`config.mk`:
```
export PLATFORM = asap7
export DESIGN_NAME = mult_seq_shift_add
export DESIGN_NICKNAME = d
export VERILOG_FILES = /design/src/rtl/mult_seq_shift_add.sv
export SDC_FILE = /design/constraint.sdc
export NUM_CORES = 1
export LEC_CHECK = 0
export BUFFER_PORTS_ARGS = -buffer_cell BUFx2_ASAP7_75t_R
export CORE_MARGIN = 1
export CORE_UTILIZATION = 25
export CORNER = TC
export CTS_BUF_LIST = BUFx8_ASAP7_75t_R
export DETAILED_ROUTE_END_ITERATION = 6
export GPL_TIMING_DRIVEN = 1
export HOLD_SLACK_MARGIN = 2.0
export MAX_ROUTING_LAYER = M5
export PLACE_DENSITY = 0.47
export SYNTH_ARGS = -nofsm -noshare
export SYNTH_HDL_FRONTEND = slang
export SYNTH_SLANG_ARGS = --single-unit
```
`constraint.sdc`:
```
# times in ps, capacitances in fF
create_clock -name clk -period 466 [get_ports clk]
set_input_delay 46.6 -clock clk [delete_from_list [all_inputs] [get_ports clk]]
set_output_delay 46.6 -clock clk [all_outputs]
set_load 1 [all_outputs]
```
`src/rtl/mult_seq_shift_add.sv`:
```
// Iterative shift-add multiplier: WIDTH x WIDTH -> 2*WIDTH, unsigned or two's complement per transaction.
// Latency: WIDTH cycles from operand transfer to out_valid; one result per WIDTH+2 cycles at best.
// Backpressure: result held in DONE until out_ready; in_ready low (operands ignored) while RUN/DONE.
//
// Ports:
//   clk, rst              clock, synchronous active-high reset
//   in_valid / in_ready   operand handshake carrying a, b, is_signed
//   out_valid / out_ready result handshake carrying product
//   busy                  high while an operation is in progress or its result is waiting
module mult_seq_shift_add #(
    parameter int WIDTH     = 8,
    parameter int SIGNED_EN = 1
) (
    input  logic               clk,
    input  logic               rst,
    input  logic               in_valid,
    output logic               in_ready,
    input  logic [WIDTH-1:0]   a,
    input  logic [WIDTH-1:0]   b,
    input  logic               is_signed,
    output logic               out_valid,
    input  logic               out_ready,
    output logic [2*WIDTH-1:0] product,
    output logic               busy
);

    localparam int CNT_W   = $clog2(WIDTH);
    localparam bit HAS_SGN = (SIGNED_EN != 0);

    localparam logic [1:0] S_IDLE = 2'd0;
    localparam logic [1:0] S_RUN  = 2'd1;
    localparam logic [1:0] S_DONE = 2'd2;

    logic [1:0]         state;
    logic [WIDTH:0]     mcand;     // multiplicand, extended by one bit
    logic [WIDTH-1:0]   mplier;    // multiplier, consumed LSB first
    logic [2*WIDTH:0]   acc;       // running partial product
    logic [CNT_W-1:0]   cnt;
    logic               sgn;

    logic               sgn_in;
    logic               last;
    logic [WIDTH:0]     upper;
    logic [WIDTH:0]     addend;
    logic [WIDTH:0]     sum;
    logic               fill;
    logic [2*WIDTH:0]   acc_nxt;

    // With signed mode compiled out, is_signed has no effect and sgn stays 0.
    assign sgn_in = HAS_SGN & is_signed;

    assign last   = (cnt == CNT_W'(WIDTH - 1));
    assign upper  = acc[2*WIDTH:WIDTH];
    assign addend = mplier[0] ? mcand : '0;

    // The multiplier MSB carries negative weight in two's complement, so the
    // final iteration subtracts the multiplicand instead of adding it.
    generate
        if (HAS_SGN) begin : g_addsub
            assign sum = (sgn && last) ? (upper - addend) : (upper + addend);
        end else begin : g_add
            assign sum = upper + addend;
        end
    endgenerate

    // In unsigned mode sum[WIDTH] is a carry, not a sign, so the shift fills with 0.
    assign fill    = sgn & sum[WIDTH];
    assign acc_nxt = {fill, sum, acc[WIDTH-1:1]};

    // rst gates in_ready so it reads 0 for the whole reset pulse, not just after the first edge.
    assign in_ready  = (state == S_IDLE) && !rst;
    assign out_valid = (state == S_DONE);
    assign busy      = (state != S_IDLE);

    always_ff @(posedge clk) begin
        if (rst) begin
            state   <= S_IDLE;
            mcand   <= '0;
            mplier  <= '0;
            acc     <= '0;
            cnt     <= '0;
            sgn     <= 1'b0;
            product <= '0;
        end else begin
            case (state)
                S_IDLE: begin
                    if (in_valid) begin
                        mcand  <= {sgn_in & a[WIDTH-1], a};
                        mplier <= b;
                        sgn    <= sgn_in;
                        acc    <= '0;
                        cnt    <= '0;
                        state  <= S_RUN;
                    end
                end
                S_RUN: begin
                    acc    <= acc_nxt;
                    mplier <= mplier >> 1;
                    cnt    <= cnt + CNT_W'(1);
                    if (last) begin
                        product <= acc_nxt[2*WIDTH-1:0];
                        state   <= S_DONE;
                    end
                end
                S_DONE: begin
                    if (out_ready) begin
                        state <= S_IDLE;
                    end
                end
                default: state <= S_IDLE;
            endcase
        end
    end

endmodule

```
* After elaboration in Yosys (flattened, before gate mapping)
Cells that the tools add are included.
Word-level totals: flip-flop bits (word level) 56, input port bits 21, output and inout bits 19
Cells by class: add/sub/neg operators 3, eq/ne operators 6, muxes and demuxes 12, bitwise logic cells 2, reductions and logical operators 10
Operators by type and width (number):
- 17-bit one-hot mux with 2 select lines | 1
- 9-bit 2-to-1 mux | 2
- 17-bit 2-to-1 mux | 1
- 8-bit one-hot mux with 2 select lines | 1
- 9-bit adder | 1
- 9-bit subtractor | 1
- 8-bit 2-to-1 mux | 1
- 2-bit 2-to-1 mux | 3
- 2-bit one-hot mux with 3 select lines | 1
- 3-bit one-hot mux with 2 select lines | 1
- 2-bit AND reduction | 3
- 2-bit inequality test (second input constant) | 2
- 2-bit nonzero test | 2
- 3-bit by 1-bit adder with 3-bit output (second input constant) | 1
- 3-bit == test (second input constant) | 1
- 3-bit 2-to-1 mux | 1
- 3-bit AND reduction | 1
- 1-bit bitwise AND | 2
- 2-bit by 1-bit == test with 1-bit output (second input constant) | 1
- 2-bit == test (second input constant) | 1
- 1-bit logical AND | 2
- 2-bit logical NOT | 1
- 2-bit by 1-bit inequality test with 1-bit output (second input constant) | 1
- 1-bit logical NOT | 1

* Depth between registers and ports, before layout
Gate-level depths: netlist of the first run.
word-level depth 5, gate-level depth with buffers 13

* Worst setup path after synthesis of the first run
Ideal clock, no wire load.
kind register -> register, start register cnt[0], end register product[13], library setup time 20.2 ps, arrival 436.8 ps, data required time 445.8 ps, slack 9.0 ps, cell stages (with the launch flop) 14, path buffers 1, period minus slack after synthesis 457.0 ps, path through DFFHQNx1 OR4x1 BUFx6f AND3x1 OA21x2 FAx1 INVx1 OA21x2 AO21x1 OA21x2 OA222x2 OR3x1 NAND2x1 OA211x2
On the way: word-level cells in the longest chain between the ends 3
Ends and longest elaborated chain:
- start: declaration | RTL line 38 | logic [CNT_W-1:0] cnt;
- start signal: assignment | RTL line 99 | cnt <= cnt + CNT_W'(1);
- 3-bit == test * | RTL line 52 | assign last = (cnt == CNT_W'(WIDTH - 1));
- 1-bit logical AND | RTL line 60 | assign sum = (sgn && last) ? (upper - addend) : (upper + addend);
- 9-bit 2-to-1 mux | RTL line 60
- end signal: assignment | RTL line 101 | product <= acc_nxt[2*WIDTH-1:0];
- end: declaration | RTL line 23 | output logic [2*WIDTH-1:0] product,
Mark *: on every way between the ends. The rest lies on a longest branch, timed or not. A chain may end at the register's enable or synchronous reset.

* Final worst setup path of the first run
start register cnt[0], end register acc[15]
On the way: word-level cells in the longest chain between the ends 4
Ends and longest elaborated chain:
- 3-bit == test | RTL line 52
- 1-bit logical AND | RTL line 60
- 9-bit 2-to-1 mux | RTL line 60
- 17-bit one-hot mux with 2 select lines | RTL line 85 | case (state)
- end signal: assignment | RTL line 97 | acc <= acc_nxt;
- end: declaration | RTL line 37 | logic [2*WIDTH:0] acc;
Every way passes these cells.

==> results of run 1 <==
==> kinds of logic after synthesis <==
kind of cell	count (synthesis)
AO/OA/AOI/OAI	98
AND/OR/NAND/NOR	122
buffers and inverters	61
flip-flops	55
XOR/XNOR	11
adder cells (fa/ha/maj)	3
==> cell type report <==
class	count	area share
clock inverters	1	0.00113
repair buffers	52	0.0779
clock buffers	6	0.0203
multi-input cells	234	0.506
well taps	98	0.0551
inverters	36	0.0304
flip-flops and latches	55	0.309
==> worst min-delay path, stage by stage <==
cell     delay (ps)
BUFx2            14
OR3x1            16
AOI21x1           9
==> power by group <==
part / switching [mW] / leakage [nW] / internal, mW / total (mW)
Sequential: 0.00849 / 12.2 / 0.149 / 0.158
Clock: 0.0452 / 1.48 / 0.0446 / 0.0898
Combinational: 0.0515 / 31.4 / 0.0503 / 0.102
==> through the flow <==
stage,setup WS (ps),cells,util
global route,24.1,482,0.290
detailed placement,34.9,475,0.284
finish,38.4,482,0.290
CTS,37.8,482,0.290
floorplan,9.00,350,-
global placement,39.4,475,0.284
==> placed cells by master (no fill, tap or decap), types with 3 or more instances in the layout <==
cell type / n
DFFHQNx1: 55
BUFx2: 39
INVx1: 36
NAND2x1: 36
OA211x2: 31
AND2x2: 23
NOR2x1: 14
OA21x2: 12
OR2x2: 12
BUFx3: 12
AOI211x1: 11
OAI22x1: 11
OR3x1: 9
AO21x1: 9
AOI21x1: 7
AND3x1: 7
XOR2x2: 6
AND4x1: 6
BUFx8: 6
AO32x1: 5
XNOR2x2: 4
OR4x1: 3
AND5x1: 3
OAI21x1: 3
==> worst min path at each step <==
stage                     cells past startpoint   endpoint  startpoint  slack (ps)
final                                         3   state[1]   out_ready          22
after global routing                          3   state[1]   out_ready          22
after CTS                                     3   state[1]   out_ready          22
after detailed placement                      1  mplier[5]   mplier[5]          57
after global placement                        1  mplier[1]   mplier[1]          57
after floorplan                               1  mplier[1]   mplier[1]          55
==> state kept, by name (all words and copies together) (netlist names) <==
name	cells
mplier	8
mcand	9
product	16
cnt	3
state	2
acc	16
sgn	1
==> routing by layer <==
| layer | share of wire | GRT usage | vias up |
|---|---|---|---|
| M7 | 0 | - | - |
| M6 | 0 | - | 0 |
| M5 | 0.025 | 0.0123 | 0 |
| M4 | 0.047 | 0.0136 | 23 |
| M3 | 0.44 | 0.0876 | 97 |
| M2 | 0.48 | 0.118 | 1722 |
| M1 | - | - | 1283 |
==> reports/qor.yml, run 1 <==
floorplanning:
  die-area_sq_um: 241
  die_width_um: 15.5
  io_pins: 40
  die_h_um: 15.5
  initial_core_util: 0.256
  rows: 49
  core_sq_um: 179
routing:
  wl_m3_um: 406
  drt_iter0_drc: 67
  drc: 0
  vias: 3125
  wl_per_cell_um: 1.91
  drtPass1Iterations: 3
  m4_wirelength_um: 43
  viasPerCell: 6.48
  m2_length_um: 446
  final_antenna_net_count: 0
  wl_um: 920
layout:
  drive_above_1_share: 0.409
  final_nets: 407
  area_growth_pct: 13.2
  regArea_sq_um: 16.0
  design_area_sq_um: 51.8
  antennaDiodeCount: 0
  multiInputGateArea_sq_um: 26.2
  fill_cells: 838
sta:
  finalClockSkew_ps: 3.06
  slew_violations: 0
  maxSlewHeadroom: 0.627
  min_period_ps: 428
  hold_slack_ps: 22.3
  setup_viol: 0
  finalHoldViolCount: 0
  fmax_mhz: 2340
  tightest_slew_ps: 119
  fin_setup_tns_ps: 0
  post-route-period-util: 0.918
  rsz0062_at_grt: "no"
clocking:
  clk_latency_ps: 51
  postCtsSetupRepairBufs: 0
  clk_pin_slew_ps: 19
  cts_tree: "built"
  htree_levels: 2
  post_cts_resize_count: 0
  holdBufCountCts: 0
  numCtsBuffers: 5
  root_buffer: "BUFx8"
  cts.sinks: 55
  clk_path_buf_depth: 2
grt:
  grt_first_pass_wirelength_mm: 1.47
  grt_start_max_net_pins: 29
  grt_remaining_overflow: 0
  grt_pass1_vias: 3003
  gr-usage-all-layers: 0.0616
yosys:
  yosysMostFrequentCell: "DFFHQNx1"
  ys.flop_type: "DFFHQNx1"
  ys_seq_area_frac: 0.350
  syn_inst: 350
  synthTopCellsByArea: "DFFHQNx1, OA211x2, NAND2x1"
  ys_top_cells_by_count: "DFFHQNx1, INVx1, NAND2x1, OA211x2, AND2x2"
  synth_area_sq_um: 45.8
  yosys_warnings: 1
  yosys.area_share.simple: 0.249
  synth_adder_area_share: 0.0118
  ys_ff_latch: 55
  async_flop_share: 0
  synth-xor-area-share: 0.0388
  synth_nets: 373
  synth.distinct_cells: 38
  synth.avg_cell_area_sq_um: 0.131
  synth_top_area_frac: 0.350
  synth_comb_area_leader: "compound AO/OA/AOI/OAI gates"
  yosys.area.top_type: "DFFHQNx1"
  synth_compound_area_frac: 0.273
worst_setup_path:
  path_cells: "OR4x1 > BUFx3 > AOI21x1 > OA21x2 > FAx1 > INVx1 > OA21x2 > AO21x1 > OA21x2 > OA222x2 > OR2x2 > AO32x1 > OA31x2"
  crit_start: "cnt[0]"
  regToRegSetupSlack_ps: 38
  crit_required_ps: 505
  r2r_cells: 13
  slowest_delay_ps: 54
  crit_end: "acc[15]"
  path_buf_inv: 2
  crit_cells: 13
  r2r-start: "cnt[0]"
  critPathKind: "reg -> reg"
  crit_arrival_ps: 467
  setup.worst_path.start_class: "register"
  worstPathMaxFanout: 7
  critPathTopFamily: "compound AO/OA/AOI/OAI gates"
  r2r-end: "acc[15]"
  cp_slowest_cell: "DFFHQNx1"
  crit_top_cell: "OA21x2"
  end_kind: "register"
status:
  outcome: "complete, no violations"
worst_hold_path:
  hp-class: "in -> reg"
place:
  post_dp_cell_area_sq_um: 50.7
  routabilityCongestion: 0.601
  dp_hpwl_um: 680
  io_buffers: 39
power_and_ir_drop:
  p_leak_nw: 45.1
  finalPower_uw: 349
  ir_drop_uv: 1640
  power.density_nw_per_um2: 6740
job:
  cap_violations: 0
Power figures use the tool's default switching activity.
==> run 2: changes to the inputs <==
- CORE_MARGIN: 1 -> 1.2
==> run 2 against run 1 <==
Against the previous run: register-to-register slack lost 17 ps; critical path depth shrank 1; die area is 5.2% higher; critical path type unchanged; largest power group unchanged.
==> reports/qor.yml, run 2 (synthesis gave the netlist of run 1 again) <==
clocking:
  postCtsSetupRepairBufs: 0  # unchanged
  root_buffer: "BUFx8"  # unchanged
  post_cts_resize_count: 0  # unchanged
  htree_levels: 2  # unchanged
  cts_tree: "built"  # unchanged
  cts.sinks: 55  # unchanged
  holdBufCountCts: 0  # unchanged
  numCtsBuffers: 5  # unchanged
  clk_path_buf_depth: 2  # unchanged
  clk_pin_slew_ps: 19  # about the same
  clk_latency_ps: 52  # was 51 ps
grt:
  grt_remaining_overflow: 0  # unchanged
  grt_start_max_net_pins: 42  # was 29
  gr-usage-all-layers: 0.0597  # was 0.0616
  grt_pass1_vias: 2943  # was 3003
  grt_first_pass_wirelength_mm: 1.48  # was 1.47 mm
place:
  place_ws_ps: 16.8  # was 34.9 ps
  routabilityCongestion: 0.591  # was 0.601
  place_inst: 474  # was 475
  io_buffers: 39  # unchanged
  dp_hpwl_um: 682  # was 680 um
sta:
  finalClockSkew_ps: 4.04  # was 3.06 ps
  setup_slack_ps: 21.4  # was 38.4 ps
  finalHoldViolCount: 0  # unchanged
  min_period_ps: 445  # was 428 ps
  setup_viol: 0  # unchanged
  slew_violations: 0  # unchanged
  post-route-period-util: 0.954  # was 0.918
  fin_setup_tns_ps: 0  # unchanged
  fmax_mhz: 2250  # was 2340 MHz
  maxSlewHeadroom: 0.571  # was 0.627
  rsz0062_at_grt: "no"  # unchanged
  tightest_slew_ps: 137  # was 119 ps
job:
  cap_violations: 0  # unchanged
routing:
  final_antenna_net_count: 0  # unchanged
  wl_um: 916  # was 920 um
  drt_iter0_drc: 79  # was 67
  wl_per_cell_um: 1.90  # was 1.91 um
  drc: 0  # unchanged
  vias: 3101  # was 3125
  drtPass1Iterations: 3  # unchanged
  viasPerCell: 6.43  # was 6.48
power_and_ir_drop:
  p_leak_nw: 44.8  # was 45.1 nW
  finalPower_uw: 344  # was 349 uW
  ir_drop_uv: 1790  # was 1640 uV
  power.density_nw_per_um2: 6660  # was 6740 nW/um^2
worst_setup_path:
  regToRegSetupSlack_ps: 21  # was 38 ps
  cp_slowest_cell: "OR4x1"  # was DFFHQNx1
  crit_required_ps: 512  # was 505 ps
  crit_arrival_ps: 491  # was 467 ps
  end_kind: "register"  # unchanged
  crit_top_cell: "OA21x2"  # unchanged
  setup.worst_path.start_class: "register"  # unchanged
  critPathKind: "reg -> reg"  # unchanged
  slowest_delay_ps: 55  # was 54 ps
  path_cells: "OR4x1 > AND3x1 > OA21x2 > FAx1 > INVx1 > OA21x2 > AO21x1 > OA21x2 > OA222x2 > OR2x2 > AO32x1 > OA31x2"  # was OR4x1 > BUFx3 > AOI21x1 > OA21x2 > FAx1 > INVx1 > OA21x2 > AO21x1 > OA21x2 > OA222x2 > OR2x2 > AO32x1 > OA31x2
  worstPathMaxFanout: 5  # was 7
floorplanning:
  rows: 49  # unchanged
  die-area_sq_um: 254  # was 241 sq um
  initial_core_util: 0.257  # was 0.256
  die_width_um: 15.9  # was 15.5 um
  core_sq_um: 178  # was 179 sq um
  die_h_um: 15.9  # was 15.5 um
  io_pins: 40  # unchanged
layout:
  stdcell_count: 482  # unchanged
  mostFrequentLayoutCells: "DFFHQNx1, BUFx2, INVx1"  # was DFFHQNx1, BUFx2, INVx1, NAND2x1, OA211x2
  antennaDiodeCount: 0  # unchanged
  drive_above_1_share: 0.406  # was 0.409
  final_nets: 406  # was 407
  largest_registers: "acc: 16 flops, product: 16 flops, mcand: 9 flops"  # unchanged
  area_growth_pct: 12.8  # was 13.2%
  mostFrequentLayoutCell: "DFFHQNx1"  # unchanged
status:
  outcome: "complete, no violations"  # unchanged
worst_hold_path:
  hp-class: "in -> reg"  # unchanged
## run 2: area by class of cell
class | count | area, sq um
Fill cell | 859 | 126
Multi-Input combinational cell | 234 | 26.2
Sequential cell | 55 | 16.0
Timing Repair Buffer | 51 | 3.89
Tap cell | 98 | 2.86
Inverter | 36 | 1.57
Clock buffer | 5 | 0.875
Clock inverter | 3 | 0.190
## run 2: critical path, delay by kind of cell, from the launching register on
family | cells | cell delay (ps)
and+or+nand+nor | 3 | 109
buffers and inverters | 1 | 29
adders and majority gates | 1 | 47
DFF | 1 | 55
AOI/OAI and AO/OA | 7 | 200
## run 2: per-stage QoR
step           hold slack, ps   util  area (sq um)
6_report                 20.9  0.290          51.6
2_1_floorplan            55.4      -          45.8
3_5_place_dp             57.0  0.284          50.6
5_1_grt                  20.6  0.290          51.6
4_1_cts                  19.7  0.290          51.6
3_3_place_gp             57.1  0.284          50.6
## run 2: power by group
part	switching, mW	internal (mW)
Combinational	0.0511	0.0500
Clock	0.0468	0.0388
Sequential	0.00835	0.149
## run 2: per-layer routing
layer	global-route usage	part of all wire	wire length, um	vias up
M3	0.0820	0.43	397	120
M5	0.0105	0.022	20	0
M4	0.0168	0.071	65	20
M7	-	0	0	-
M2	0.115	0.47	432	1679
M6	-	0	0	0
M1	-	-	-	1282
## run 2: final timing paths
check / from / endpoint / depth (start not counted)
max: cnt[0] / acc[15] / 12
min: out_ready / state[1] / 3
max reg2reg: cnt[0] / acc[15] / 12
min reg2reg: mplier[2] / mplier[2] / 1
==> run 3: changes to the inputs <==
- CTS_BUF_LIST: BUFx8_ASAP7_75t_R -> BUFx4_ASAP7_75t_R BUFx8_ASAP7_75t_R
==> run 3 against run 2 <==
Against the previous run: clock-buffer cell count grew 1; maximum frequency shrank 0.22%; hold slack lost 12 ps; clock skew grew 0.96 ps; critical path depth is the same; register-to-register slack is essentially flat; utilization shrank 0.17 points; final area shrank 0.59%; critical endpoint unchanged; largest power group unchanged; highest routed layer unchanged.
==> reports/qor.yml, run 3 (synthesis gave the netlist of run 1 again) <==
status:
  outcome: "complete, no violations"  # unchanged
sta:
  maxSlewHeadroom: 0.568  # was 0.571
  fin_setup_tns_ps: 0  # unchanged
  setup_viol: 0  # unchanged
  hold_slack_ps: 8.92  # was 20.9 ps
  slew_violations: 0  # unchanged
  tightest_slew_ps: 138  # was 137 ps
  fmax_mhz: 2240  # was 2250 MHz
  setup_slack_ps: 20.4  # was 21.4 ps
  rsz0062_at_grt: "no"  # unchanged
  post-route-period-util: 0.956  # was 0.954
  finalClockSkew_ps: 5.00  # was 4.04 ps
  finalHoldViolCount: 0  # unchanged
  min_period_ps: 446  # was 445 ps
routing:
  vias: 3114  # was 3101
  drc: 0  # unchanged
  viasPerCell: 6.46  # was 6.43
  final_antenna_net_count: 0  # unchanged
  wl_per_cell_um: 1.90  # unchanged
  drt_iter0_drc: 92  # was 79
  wl_um: 916  # unchanged
  drtPass1Iterations: 3  # unchanged
worst_setup_path:
  setup.worst_path.start_class: "register"  # unchanged
  crit_arrival_ps: 495  # was 491 ps
  r2r_cells: 12  # unchanged
  crit_required_ps: 515  # was 512 ps
  critPathKind: "reg -> reg"  # unchanged
  worstPathMaxFanout: 5  # unchanged
  end_kind: "register"  # unchanged
floorplanning:
  rows: 49  # unchanged
  initial_core_util: 0.257  # unchanged
  die_h_um: 15.9  # unchanged
  io_pins: 40  # unchanged
  die-area_sq_um: 254  # unchanged
  core_sq_um: 178  # unchanged
  die_width_um: 15.9  # unchanged
power_and_ir_drop:
  p_leak_nw: 44.3  # was 44.8 nW
  finalPower_uw: 328  # was 344 uW
  power.density_nw_per_um2: 6400  # was 6660 nW/um^2
  ir_drop_uv: 1570  # was 1790 uV
worst_hold_path:
  min_path_cells: 3  # unchanged
  hp-class: "in -> reg"  # unchanged
layout:
  mostFrequentLayoutCells: "DFFHQNx1, BUFx2, INVx1, NAND2x1, OA211x2"  # was DFFHQNx1, BUFx2, INVx1
  largest_registers: "acc: 16 flops, product: 16 flops, mcand: 9 flops"  # unchanged
  area_growth_pct: 12.1  # was 12.8%
  drive_above_1_share: 0.409  # was 0.406
  design_area_sq_um: 51.3  # was 51.6 sq um
  antennaDiodeCount: 0  # unchanged
  fill_cells: 858  # was 859
  final_nets: 406  # unchanged
  finalCoreUtilization: 0.289  # was 0.290
  stdcell_count: 482  # unchanged
  mostFrequentLayoutCell: "DFFHQNx1"  # unchanged
grt:
  grt_first_pass_wirelength_mm: 1.48  # unchanged
  gr-usage-all-layers: 0.0597  # unchanged
  grt_remaining_overflow: 0  # unchanged
  grt_pass1_vias: 2940  # was 2943
  grt_start_max_net_pins: 42  # unchanged
clocking:
  post_cts_resize_count: 0  # unchanged
  holdBufCountCts: 0  # unchanged
  cts_tree: "built"  # unchanged
  cts.sinks: 55  # unchanged
  root_buffer: "BUFx4"  # was BUFx8
  clk_path_buf_depth: 2  # unchanged
  clk_pin_slew_ps: 30  # was 19 ps
  clk_latency_ps: 62  # was 52 ps
  postCtsSetupRepairBufs: 0  # unchanged
  numCtsBuffers: 5  # unchanged
  htree_levels: 2  # unchanged
job:
  cap_violations: 0  # unchanged
place:
  routabilityCongestion: 0.591  # unchanged
  dp_hpwl_um: 682  # unchanged
  post_dp_cell_area_sq_um: 50.6  # unchanged
  place_ws_ps: 16.8  # unchanged
  io_buffers: 39  # unchanged
  place_inst: 474  # unchanged
## run 3: cell count changes in the layout (fill, tap and decap cells not counted), sizes merged
cell and change:
INV -1, BUF +1
## run 3: critical path, stage by stage (launching register included)
cell and delay (ps):
DFFHQNx1 57, OR4x1 55, AND3x1 25, OA21x2 26, FAx1 47, INVx1 29, OA21x2 31, AO21x1 23
OA21x2 26, OA222x2 38, OR2x2 29, NOR3x1 15, OA31x2 33
## run 3: metal layers
layer	GRT usage	vias up	wire length (um)
M5	0.00998	0	19
M7	-	-	0
M4	0.0168	20	65
M6	-	0	0
M3	0.0821	121	398
M2	0.115	1691	433
M1	-	1282	-
## run 3: layout make-up
class                      count  area, sq um  share of cell area
timing repair buffer          51         3.89              0.0758
multi-input combinational    234         26.2               0.511
inverter                      36         1.57              0.0307
clock inverter                 2        0.146             0.00284
sequential                    55         16.0               0.312
clock buffer                   6        0.612              0.0119
tap                           98         2.86              0.0557
## run 3: final timing paths
path / from / end / slack, ps
setup / recovery: cnt[0] / acc[15] / 20
hold / removal: out_ready / state[1] / 9
setup reg to reg: cnt[0] / acc[15] / 20
hold reg to reg: mplier[2] / mplier[2] / 57
## run 3: where the power goes
| part | leakage [nW] | switching (mW) | internal [mW] |
|---|---|---|---|
| Clock | 0.870 | 0.0456 | 0.0250 |
| Combinational | 31.2 | 0.0510 | 0.0500 |
| Sequential | 12.2 | 0.00839 | 0.148 |
| Total | 44.3 | 0.105 | 0.223 |
